$ cat src/rtl/comparator_4b.sv
// Registered magnitude comparator: one-hot gt/eq/ls flags plus max/min,
// selectable signed or unsigned interpretation per sample.
module comparator_4b #(
    parameter int WIDTH = 4
) (
    input  logic             clk,
    input  logic             rst_n,
    input  logic             in_valid,
    input  logic             signed_mode,
    input  logic [WIDTH-1:0] a,
    input  logic [WIDTH-1:0] b,
    output logic             out_valid,
    output logic             a_gt_b,
    output logic             a_eq_b,
    output logic             a_ls_b,
    output logic [WIDTH-1:0] max_val,
    output logic [WIDTH-1:0] min_val
);

    logic             valid_d, valid_q;
    logic             gt_d, gt_q;
    logic             eq_d, eq_q;
    logic             ls_d, ls_q;
    logic [WIDTH-1:0] max_d, max_q;
    logic [WIDTH-1:0] min_d, min_q;

    logic eq_c;
    logic gt_c;

    always_comb begin
        eq_c = (a == b);
        // Flipping both MSBs maps two's-complement order onto unsigned order
        if (signed_mode) begin
            gt_c = ({~a[WIDTH-1], a[WIDTH-2:0]} > {~b[WIDTH-1], b[WIDTH-2:0]});
        end else begin
            gt_c = (a > b);
        end
    end

    always_comb begin
        valid_d = in_valid;
        gt_d    = gt_q;
        eq_d    = eq_q;
        ls_d    = ls_q;
        max_d   = max_q;
        min_d   = min_q;
        if (in_valid) begin
            gt_d  = gt_c;
            eq_d  = eq_c;
            ls_d  = ~gt_c & ~eq_c;
            max_d = (gt_c | eq_c) ? a : b;
            min_d = (gt_c | eq_c) ? b : a;
        end
    end

    always_ff @(posedge clk or negedge rst_n) begin
        if (!rst_n) begin
            valid_q <= 1'b0;
            gt_q    <= 1'b0;
            eq_q    <= 1'b0;
            ls_q    <= 1'b0;
            max_q   <= '0;
            min_q   <= '0;
        end else begin
            valid_q <= valid_d;
            gt_q    <= gt_d;
            eq_q    <= eq_d;
            ls_q    <= ls_d;
            max_q   <= max_d;
            min_q   <= min_d;
        end
    end

    assign out_valid = valid_q;
    assign a_gt_b    = gt_q;
    assign a_eq_b    = eq_q;
    assign a_ls_b    = ls_q;
    assign max_val   = max_q;
    assign min_val   = min_q;

endmodule

$ cat config.mk
export PLATFORM = ihp-sg13g2
export DESIGN_NAME = comparator_4b
export DESIGN_NICKNAME = d
export VERILOG_FILES = /design/src/rtl/comparator_4b.sv
export SDC_FILE = /design/constraint.sdc
export NUM_CORES = 1
export LEC_CHECK = 0
export ABC_AREA = 1
export CAP_MARGIN = 20
export CORE_AREA = 17 17 80 83
export CTS_BUF_LIST = sg13g2_buf_8
export CTS_CLUSTER_DIAMETER = 150
export DETAILED_ROUTE_END_ITERATION = 6
export DIE_AREA = 0 0 97 100
export DONT_BUFFER_PORTS = 1
export HOLD_SLACK_MARGIN = 0.08
export PLACE_DENSITY = 0.45
export SYNTH_ARGS = -nofsm -noshare
export SYNTH_HDL_FRONTEND = slang
export SYNTH_SLANG_ARGS = --single-unit
$ cat constraint.sdc
create_clock -name clk -period 1 [get_ports clk]
set_input_delay 0.1 -clock clk [delete_from_list [all_inputs] [get_ports clk]]
set_output_delay 0.1 -clock clk [all_outputs]
set_load 0.03 [all_outputs]
; Yosys cells after proc, flatten, opt, wreduce, memory -nomap -nowiden
; Index checks and enable logic that the tools add are counted.
[totals]
input_bits = 12
rom_bits = 0
elab_cells = 18
memories = 0
mem_bits_rw = 0
latchBits = 0
ff_bits = 12
[op_classes]
n_mul = 0
n_mux = 3
n_shift = 0
add_sub_neg = 0
n_eq_ne = 1
n_reduce_logical = 0
bitwise_logic = 6
n_lt_le_gt_ge = 2
n_div = 0
[ops]
columns = operator, n
row1 = $gt 4x4->1, 2
row2 = $mux 4, 2
row3 = $eq 4x4->1, 1
row4 = $not 1->1, 4
row5 = $and 1x1->1, 1
row6 = $mux 1, 1
row7 = $or 1x1->1, 1

; Depth between registers and ports, before layout
; Gate-level depths: netlist of run 1.
[depth]
ltp_word = 5
ltp_mapped = 9
mapped_depth_nobuf = 9

; Least setup slack after synthesis of run 1
; No wires, ideal clock.
[synth_path]
path_kind = in2reg
start = input port a[3]
end = register max_q[0] (netlist: max_val[0])
n_path_buf = 0
arrival_ns = 0.664
t_required_ns = 0.883
stages = 7
setup_slack_ns = 0.219
path_cell_list = xor2_1 > nor2_1 > nor2_2 > nand2_2 > nand2_1 > nand3_1 > nand2_1
[synth_between]
elab_chain_cells = 5
elab_cells_between_ends = 7
[synth_rtl]
columns = element, line
row1 = "start, declared", 10  ; input logic [WIDTH-1:0] a,
row2 = $not 1->1, 34  ; gt_c = ({~a[WIDTH-1], a[WIDTH-2:0]} > {~b[WIDTH-1], b[WIDTH-2:0]});
row3 = $gt 4x4->1, 34
row4 = $mux 1, 33  ; if (signed_mode) begin
row5 = $or 1x1->1 *, 51  ; max_d = (gt_c | eq_c) ? a : b;
row6 = $mux 4 *, 51
row7 = "end signal, assigned", 69  ; max_q <= max_d;
row8 = "end, declared", 24  ; logic [WIDTH-1:0] max_d, max_q;
; Every way passes the cells marked *; elsewhere a longest branch is shown, timed or not.
; A chain may end at the register's enable or synchronous reset.

==> out/summary.txt, run 1 <==
num rows -> 16
DIE WIDTH -> 97 um
relative slew slack -> 91.0%
Root Driver -> buf_8
sequential area share after synthesis -> 49.2%
Synth Instances -> 89
layout cell share with drive strength beyond 1 -> 6.06%
count of yosys warnings during synthesis -> 1
post-cts sizing count -> 0
Filler cells -> 259
initial drt markers -> 31
largest net degree at the start of global routing -> 13
final number of setup-violating endpoints -> 0
largest area contributor in the netlist -> dfrbpq_1
Final Hold Viols -> 0
max incr delay on CP -> 0.37 ns
crit share post-route -> 75.1%
dominant cells by area after synthesis -> dfrbpq_1, nand2_1, nand3_1
top cell family by delay on the critical path -> buffers and inverters
number of global-route vias before repair -> 597
Layout Nets -> 113
fmax -> 1.33 GHz
type of the worst min-delay path -> input pin to flip-flop
internal power -> 0.000986 W
count of cell types in the netlist -> 11
CP bufs+invs -> 2
die extent in y -> 100 um
CP max FO -> 8
Clock transition at path regs -> 0.03 ns
Register Area -> 588 um^2
CP Depth -> 2
measured slew at the worst slew-check pin -> 0.226 ns
Worst R2R Path Depth -> 2
crit path time final -> 0.751 ns
status -> finished clean
H-tree depth -> 1
Final ANT Viol Nets -> 0
well-tap cell count -> 0
syn_area_per_cell -> 13.4 um^2
wire length on Metal3 -> 979 um
drt wl/cell -> 23.4 um
clock latency on the worst-skew pair -> 0.12 ns
total negative slack -> 0 ns
antenna violations before repair -> 0
CP Launch Type -> input pin
final wirelength -> 2320 um
clock sinks -> 12
worst hold stages -> 2
leak pwr -> 156 nW
routed via count -> 537
first-pass GRT wire length -> 3970 um
post-synthesis net count -> 101
Seq pwr share -> 63.9%
CP Capture Type -> async pin
diode count -> 0
CTS tree -> built
core area -> 0.00377 mm^2
# DRC -> 0
Critical Path RT -> 0.94 ns
PortBufs -> 0
maximum vdd drop -> 3.04 mV
highest-delay cell along the critical path -> dlygate4sd3_1
DR pass1 iterations -> 3
total power divided by cell area -> 939 mW/mm^2
Placed Instances -> 92
die area -> 0.00970 mm^2
non-filler cells, final -> 99
worst-path cell chain -> dlygate4sd3_1 > buf_1
fin. max-slew vios -> 0
critical path type -> input pin to async pin
final instance area -> 0.00133 mm^2
Power Total -> 0.00125 W
placed cell areas -> 0.00121 mm^2
post-CTS setup buffer count -> 0
Starting Density -> 31.6%
GR Overflow Total -> 0
number of synthesized register bits -> 12
area of the multi-input gates -> 532 um^2
post-synthesis to final-layout area growth -> 11.6%
unrepaired setup endpoints after global routing -> no
maximum buffer depth of the clock tree -> 2
TritonCTS Buffers -> 3
max-fanout violation count -> 0
GP Congestion -> 0.478
P_sw -> 0.000265 W
DP Wirelength -> 1850 um
via density per instance -> 5.42
clock power share -> 26.3%
I/O pins -> 24
Synth top area share -> 49.2%
Max-cap violations -> 0
Clock Skew -> 0 ns
WL Metal4 -> 0 um
crit path DAT -> 0.69 ns
Hold Buf Count CTS -> 2
total track usage -> 3.91%
Comb pwr share -> 9.7%
synthesized area -> 0.00119 mm^2
Net Sw Frac -> 21.2%
wl on Metal2 -> 1340 um
[area by class of cell]
type | count | share of cell area (%)
clock buffers | 3 | 5.31
inverters | 12 | 4.90
flip-flops and latches | 12 | 44.1
repair buffers | 8 | 5.72
multi-input cells | 64 | 39.9
[state kept, by name, summed over array words and instances (netlist names)]
name	cells
out_valid	1
min_val	4
a_ls_b	1
max_val	4
a_eq_b	1
a_gt_b	1
[logic make-up after synthesis]
logic type / synth area share (%)
simple gates: 36.8
buf+inv: 6.23
flops: 49.2
compound gates: 5.32
xor+xnor: 2.43
[worst paths after layout]
kind                                     endpoint              startpoint  slack, ns
min reg2reg                    a_gt_b$_DFFE_PN0P_      a_gt_b$_DFFE_PN0P_       0.38
max                            a_eq_b$_DFFE_PN0P_                   rst_n       0.25
max reg2reg                min_val[0]$_DFFE_PN0P_  min_val[0]$_DFFE_PN0P_       0.48
max in group clk           max_val[2]$_DFFE_PN0P_                    a[0]       0.25
min in group asynchronous  min_val[3]$_DFFE_PN0P_                   rst_n       0.62
min                        min_val[1]$_DFFE_PN0P_                in_valid       0.08
[power groups by stage]
stage | clock (W) | sequential, W | combinational, W
6_report | 0.000329 | 0.000799 | 0.000122
5_1_grt | 0.000359 | 0.000807 | 0.000145
4_1_cts | 0.000337 | 0.000804 | 0.000122
2_1_floorplan | 0 | 0.000795 | 0.0000881
3_3_place_gp | 0 | 0.000808 | 0.000109
3_5_place_dp | 0 | 0.000809 | 0.000110
[metal layers]
| layer | up-vias | global-route usage [%] | share of wire (%) |
|---|---|---|---|
| Metal1 | 313 | - | - |
| Metal3 | 0 | 5.81 | 42 |
| Metal5 | - | 0 | 0 |
| Metal2 | 224 | 10.5 | 58 |
| Metal4 | 0 | 0 | 0 |
[metrics by stage]
step	utilization, %	hold WS [ns]	worst slack (ns)
global route	35.3	0.0875	0.130
finish	35.3	0.0797	0.249
CTS	34.9	0.0803	0.194
global placement	32.2	0.136	0.136
floorplan	-	0.132	0.219
detailed placement	32.2	0.137	0.116
[cells in the mapped netlist (all sizes together)]
master and n:
a21oi 5, buf 1, dfrbpq 12, inv 12
nand2 33, nand3 16, nor2 6, o21ai 2
xor2 2
[cells in the final DEF, fill, tap and decap left out]
| master | netlist | layout |
|---|---|---|
| nand3_1 | 16 | 16 |
| xor2_1 | 2 | 2 |
| nand2_1 | 31 | 31 |
| nor2_2 | 1 | 1 |
| nor2_1 | 5 | 5 |
| a21oi_1 | 5 | 5 |
| nand2_2 | 2 | 2 |
| dfrbpq_1 | 12 | 12 |
| inv_1 | 12 | 12 |
| buf_1 | 0 | 6 |
| o21ai_1 | 2 | 2 |
| buf_8 | 0 | 3 |
| dlygate4sd3_1 | 0 | 2 |
Power figures use the tool's default switching activity.
==> run 2: changes to the inputs <==
ABC_AREA = 0   (was 1)
PLACE_DENSITY = 0.47   (was 0.45)
clock period = 0.8 ns   (was 1 ns; I/O delays follow)
==> out/summary.txt, run 2 <==
status -> finished clean
die area -> 0.00970 mm^2 (unchanged)
crit share post-route -> 91.7%
Worst R2R Path Depth -> 1 (-1)
fin. max-slew vios -> 0 (unchanged)
routed via count -> 614 (+14%)
max-fanout violation count -> 0 (unchanged)
synth cell count leaders -> dfrbpq_1, a21oi_1, o21ai_1
number of global-route vias before repair -> 622 (+4.2%)
Clock transition at path regs -> 0.03 ns (about the same)
type of the worst min-delay path -> input pin to flip-flop
Synth top area share -> 47.0% (-2.3 points)
Layout Nets -> 111 (-1.8%)
Final ANT Viol Nets -> 0 (unchanged)
measured slew at the worst slew-check pin -> 0.222 ns (-0.00373 ns)
critical path type -> input pin to async pin
post-synthesis net count -> 86 (-15%)
worst reg2reg path startpoint -> a_ls_b$_DFFE_PN0P_
CP max FO -> 8 (unchanged)
area of the multi-input gates -> 630 um^2 (+18%)
Root Driver -> buf_8
core area -> 0.00377 mm^2 (unchanged)
Clock Skew -> 0 ns (unchanged)
GR Overflow Total -> 0 (unchanged)
CP Capture Type -> async pin
maximum vdd drop -> 2.97 mV (-2.3%)
hold path endpoint -> min_val[1]$_DFFE_PN0P_
non-filler cells, final -> 97 (-2.0%)
CP bufs+invs -> 2 (unchanged)
antenna violations before repair -> 0 (unchanged)
initial drt markers -> 30 (-3.2%)
Placed Instances -> 89 (-3.3%)
fmax -> 1.36 GHz
Hold Startpoint -> b[1]
GP Congestion -> 0.485 (+1.4%)
Max-cap violations -> 0 (unchanged)
total track usage -> 4.09% (+0.18 points)
CTS tree -> built
first-pass GRT wire length -> 4200 um (+5.6%)
number of synthesized register bits -> 12 (unchanged)
most common cell after layout, fill and taps aside -> buf_1
num rows -> 16 (unchanged)
Critical Path RT -> 0.74 ns (-0.20 ns)
relative slew slack -> 91.2% (+0.15 points)
Register Area -> 588 um^2 (unchanged)
CP Launch Type -> input pin
die extent in y -> 100 um (unchanged)
largest net degree at the start of global routing -> 13 (unchanged)
layout cell share with drive strength beyond 1 -> 9.28% (+3.2 points)
Filler cells -> 259 (unchanged)
dominant cells by area after synthesis -> dfrbpq_1, mux2_1, a21oi_1
RR Endpoint -> a_ls_b$_DFFE_PN0P_
PortBufs -> 0 (unchanged)
placed cell areas -> 0.00134 mm^2 (+11%)
TritonCTS Buffers -> 3 (unchanged)
via density per instance -> 6.33 (+17%)
crit path DAT -> 0.68 ns (about the same)
largest area contributor in the netlist -> dfrbpq_1
final number of setup-violating endpoints -> 0 (unchanged)
count of cell types in the netlist -> 25 (+14)
worst hold stages -> 2 (unchanged)
# DRC -> 0 (unchanged)
clock sinks -> 12 (unchanged)
Synth Instances -> 74 (-17%)
max incr delay on CP -> 0.38 ns (about the same)
DR pass1 iterations -> 4 (+1)
highest-delay cell along the critical path -> dlygate4sd3_1
DP Wirelength -> 1910 um (+3.0%)
syn_area_per_cell -> 16.9 um^2 (+26%)
diode count -> 0 (unchanged)
I/O pins -> 24 (unchanged)
final instance area -> 0.00149 mm^2 (+12%)
well-tap cell count -> 0 (unchanged)
drt wl/cell -> 26.5 um (+13%)
count of yosys warnings during synthesis -> 1 (unchanged)
maximum buffer depth of the clock tree -> 2 (unchanged)
final wirelength -> 2570 um (+11%)
synthesized area -> 0.00125 mm^2 (+4.9%)
sequential area share after synthesis -> 47.0% (-2.3 points)
most frequent cells in the layout -> buf_1, dfrbpq_1, a21oi_1, o21ai_1
DIE WIDTH -> 97 um (unchanged)
Starting Density -> 33.2% (+1.5 points)
clock latency on the worst-skew pair -> 0.12 ns (about the same)
reg-to-reg slack, setup -> 0.28 ns (-0.20 ns)
H-tree depth -> 1 (unchanged)
final hold slack -> 0.0829 ns (+0.00321 ns)
worst-path cell chain -> dlygate4sd3_1 > buf_1
top cell family by delay on the critical path -> buffers and inverters
post-synthesis to final-layout area growth -> 19.0%
Main synth FF type -> dfrbpq_1
most frequent cell after synthesis -> dfrbpq_1
crit path time final -> 0.734 ns
unrepaired setup endpoints after global routing -> yes
Final Hold Viols -> 0 (unchanged)
total power divided by cell area -> 1070 mW/mm^2 (+14%)
total negative slack -> 0 ns (unchanged)
leak pwr -> 147 nW (-5.9%)
## run 2: cell types whose count changed after synthesis, sizes merged, moves of 5 or more
cell    change
nand2b      +6
mux2        +6
a21oi       +5
inv         -8
nand3      -14
nand2      -28
o21ai       +7
## run 2: logic make-up (layout without fill, tap and decap cells)
| family | Yosys count | count (layout) | synth area share (%) |
|---|---|---|---|
| flip-flops | 12 | 12 | 47.0 |
| AO/OA/AOI/OAI | 24 | 24 | 19.6 |
| AND/OR/NAND/NOR | 25 | 25 | 18.7 |
| buffers and inverters | 5 | 28 | 3.62 |
| XOR/XNOR | 2 | 2 | 2.32 |
| multiplexers | 6 | 6 | 8.84 |
## run 2: layer usage
| layer | global-route usage, % | wire [um] | up-vias |
|---|---|---|---|
| Metal1 | - | - | 321 |
| Metal2 | 11.3 | 1380 | 283 |
| Metal3 | 5.85 | 1160 | 10 |
| Metal4 | 0 | 25 | 0 |
| Metal5 | 0 | 0 | - |
## run 2: how the worst max path moves through the flow
stage / start / endpoint / slack, ns / depth (start not counted)
6_report: rst_n / a_eq_b$_DFFE_PN0P_ / 0.07 / 2
2_1_floorplan: b[2] / max_val[2]$_DFFE_PN0P_ / 0.02 / 5
3_5_place_dp: b[3] / a_gt_b$_DFFE_PN0P_ / -0.11 / 5
5_1_grt: b[3] / max_val[0]$_DFFE_PN0P_ / 0.007 / 5
3_3_place_gp: b[3] / a_gt_b$_DFFE_PN0P_ / -0.11 / 5
4_1_cts: b[3] / a_gt_b$_DFFE_PN0P_ / 0.03 / 5
## run 2: final cells by class
class	count	area share (%)
Inverter	4	1.46
Multi-Input combinational cell	57	42.3
Timing Repair Buffer	21	12.1
Sequential cell	12	39.5
Clock buffer	3	4.75
## run 2: stage by stage
step           utilization [%]  setup slack, ns  total power (W)
2_1_floorplan                -           0.0159          0.00111
6_report                  39.5           0.0665          0.00159
3_5_place_dp              35.6           -0.107          0.00117
5_1_grt                   39.5          0.00706          0.00166
4_1_cts                   38.8           0.0259          0.00160
3_3_place_gp              35.6           -0.111          0.00117
## run 2: power breakdown
part	switching, W	internal [W]	total (W)
Combinational	0.000129	0.000104	0.000233
Clock	0.000134	0.000276	0.000411
Sequential	0.0000538	0.000892	0.000946
Total	0.000317	0.00127	0.00159
## run 2: repair_timing
action                                  in CTS  in global routing
setup buffers                                0                  0
endpoints found under the setup margin       0                  3
hold endpoints to repair                    17                  0
hold buffers                                 3                  0
gates resized for setup                      0                  1
==> run 3: changes to the inputs <==
RECOVER_POWER = 100   (was unset)
==> out/summary.txt, run 3 (synthesis results as in run 2) <==
status -> finished clean
via density per instance -> 6.35 (+0.33%)
Clock transition at path regs -> 0.03 ns (about the same)
PortBufs -> 0 (unchanged)
wl on Metal2 -> 1380 um (about the same)
# DRC -> 0 (unchanged)
Top cell by count, worst path -> mux2_1
CP Launch Type -> input pin
most frequent cells in the layout -> buf_1, dfrbpq_1, a21oi_1, o21ai_1
die area -> 0.00970 mm^2 (unchanged)
crit path time final -> 0.744 ns (+0.0109 ns)
critical path type -> input pin to flip-flop
top layer in use -> Metal4
H-tree depth -> 1 (unchanged)
layout cell share with drive strength beyond 1 -> 8.25% (-1.0 points)
Final Hold Viols -> 0 (unchanged)
final wirelength -> 2570 um (+0.27%)
worst-path cell chain -> nand2b_2 > a21oi_1 > a21o_2 > mux2_1 > mux2_1
DR pass1 iterations -> 4 (unchanged)
GR Overflow Total -> 0 (unchanged)
DP Wirelength -> 1910 um (unchanged)
type of the worst min-delay path -> input pin to flip-flop
first-pass GRT wire length -> 4200 um (unchanged)
number of global-route vias before repair -> 622 (unchanged)
GP Congestion -> 0.485 (unchanged)
final core utilization -> 39.3% (-0.14 points)
crit share post-route -> 93.0% (+1.4 points)
Starting Density -> 33.2% (unchanged)
TritonCTS Buffers -> 3 (unchanged)
Filler cells -> 259 (unchanged)
Clock Skew -> 0 ns (unchanged)
total track usage -> 4.09% (unchanged)
Root Driver -> buf_8
post-synthesis to final-layout area growth -> 18.6%
maximum vdd drop -> 2.97 mV (about the same)
diode count -> 0 (unchanged)
initial drt markers -> 30 (unchanged)
maximum buffer depth of the clock tree -> 2 (unchanged)
I/O pins -> 24 (unchanged)
Final ANT Viol Nets -> 0 (unchanged)
Max-cap violations -> 0 (unchanged)
max incr delay on CP -> 0.18 ns (-0.20 ns)
leak pwr -> 147 nW (+0.19%)
CP bufs+invs -> 0 (-2)
total negative slack -> 0 ns (unchanged)
crit path DAT -> 0.75 ns (+0.07 ns)
CTS tree -> built
die extent in y -> 100 um (unchanged)
most common cell after layout, fill and taps aside -> buf_1
Layout Nets -> 111 (unchanged)
max-fanout violation count -> 0 (unchanged)
Critical Path RT -> 0.81 ns (+0.07 ns)
clock latency on the worst-skew pair -> 0.12 ns (about the same)
largest net degree at the start of global routing -> 13 (unchanged)
fmax -> 1.34 GHz (-1.5%)
relative slew slack -> 91.2% (about the same)
CP Capture Type -> flip-flop
final hold slack -> 0.0829 ns (+0.00000430 ns)
routed via count -> 616 (+0.33%)
DIE WIDTH -> 97 um (unchanged)
antenna violations before repair -> 0 (unchanged)
well-tap cell count -> 0 (unchanged)
total power divided by cell area -> 1070 mW/mm^2 (+0.30%)
core area -> 0.00377 mm^2 (unchanged)
fin. max-slew vios -> 0 (unchanged)
final number of setup-violating endpoints -> 0 (unchanged)
wire length on Metal3 -> 1160 um (-0.26%)
top cell family by delay on the critical path -> multiplexers
CP max FO -> 5 (-3)
post-CTS setup buffer count -> 0 (unchanged)
unrepaired setup endpoints after global routing -> yes
clock sinks -> 12 (unchanged)
measured slew at the worst slew-check pin -> 0.222 ns (+0.00000763 ns)
non-filler cells, final -> 97 (unchanged)
highest-delay cell along the critical path -> mux2_1
WL Metal4 -> 33 um (+32%)
drt wl/cell -> 26.5 um (+0.27%)
Placed Instances -> 89 (unchanged)
num rows -> 16 (unchanged)
run 3: changes by cell type in the layout (fill, tap and decap cells not counted):
cell     before  now
a21oi_1       9   10
a21oi_2       1    0
run 3: final timing paths:
check | depth (start not counted) | to | slack (ns) | startpoint
max in group asynchronous | 2 | a_eq_b$_DFFE_PN0P_ | 0.07 | rst_n
worst max-delay path | 5 | min_val[2]$_DFFE_PN0P_ | 0.06 | b[2]
worst min register to register | 2 | a_gt_b$_DFFE_PN0P_ | 0.28 | a_gt_b$_DFFE_PN0P_
worst min-delay path | 2 | min_val[1]$_DFFE_PN0P_ | 0.08 | b[1]
worst max register to register | 1 | a_ls_b$_DFFE_PN0P_ | 0.28 | a_ls_b$_DFFE_PN0P_
min in group asynchronous | 2 | a_ls_b$_DFFE_PN0P_ | 0.61 | rst_n
run 3: through the flow:
stage	worst slack (ns)	area [um^2]	power (W)
after floorplan	0.0159	1250	0.00111
after global placement	-0.111	1340	0.00117
after detailed placement	-0.107	1340	0.00117
after CTS	0.0259	1460	0.00160
after global routing	-0.0109	1480	0.00166
final	0.0556	1480	0.00159
run 3: area by class of cell:
type	instances	area, um^2	area share [%]
clock buffers	3	70.8	4.77
inverters	4	21.8	1.47
multi-input cells	57	624	42.1
flip-flops and latches	12	588	39.6
repair buffers	21	180	12.1
run 3: power breakdown:
part / internal, W / switching [W] / total (W)
clock: 0.000276 / 0.000134 / 0.000411
sequential: 0.000892 / 0.0000538 / 0.000946
combinational: 0.000104 / 0.000128 / 0.000232
total: 0.00127 / 0.000316 / 0.00159
run 3: per-layer routing:
| metal | vias to the layer above | track usage, % |
|---|---|---|
| Metal4 | 0 | 0 |
| Metal3 | 10 | 5.85 |
| Metal1 | 322 | - |
| Metal2 | 284 | 11.3 |
| Metal5 | - | 0 |
run 3: what timing repair did:
| item | 4_1_cts | 5_1_grt |
|---|---|---|
| hold buffers | 3 | 0 |
| endpoints found under the hold margin | 17 | 0 |
| setup endpoints to repair | 0 | 3 |
| gates resized for setup | 0 | 1 |
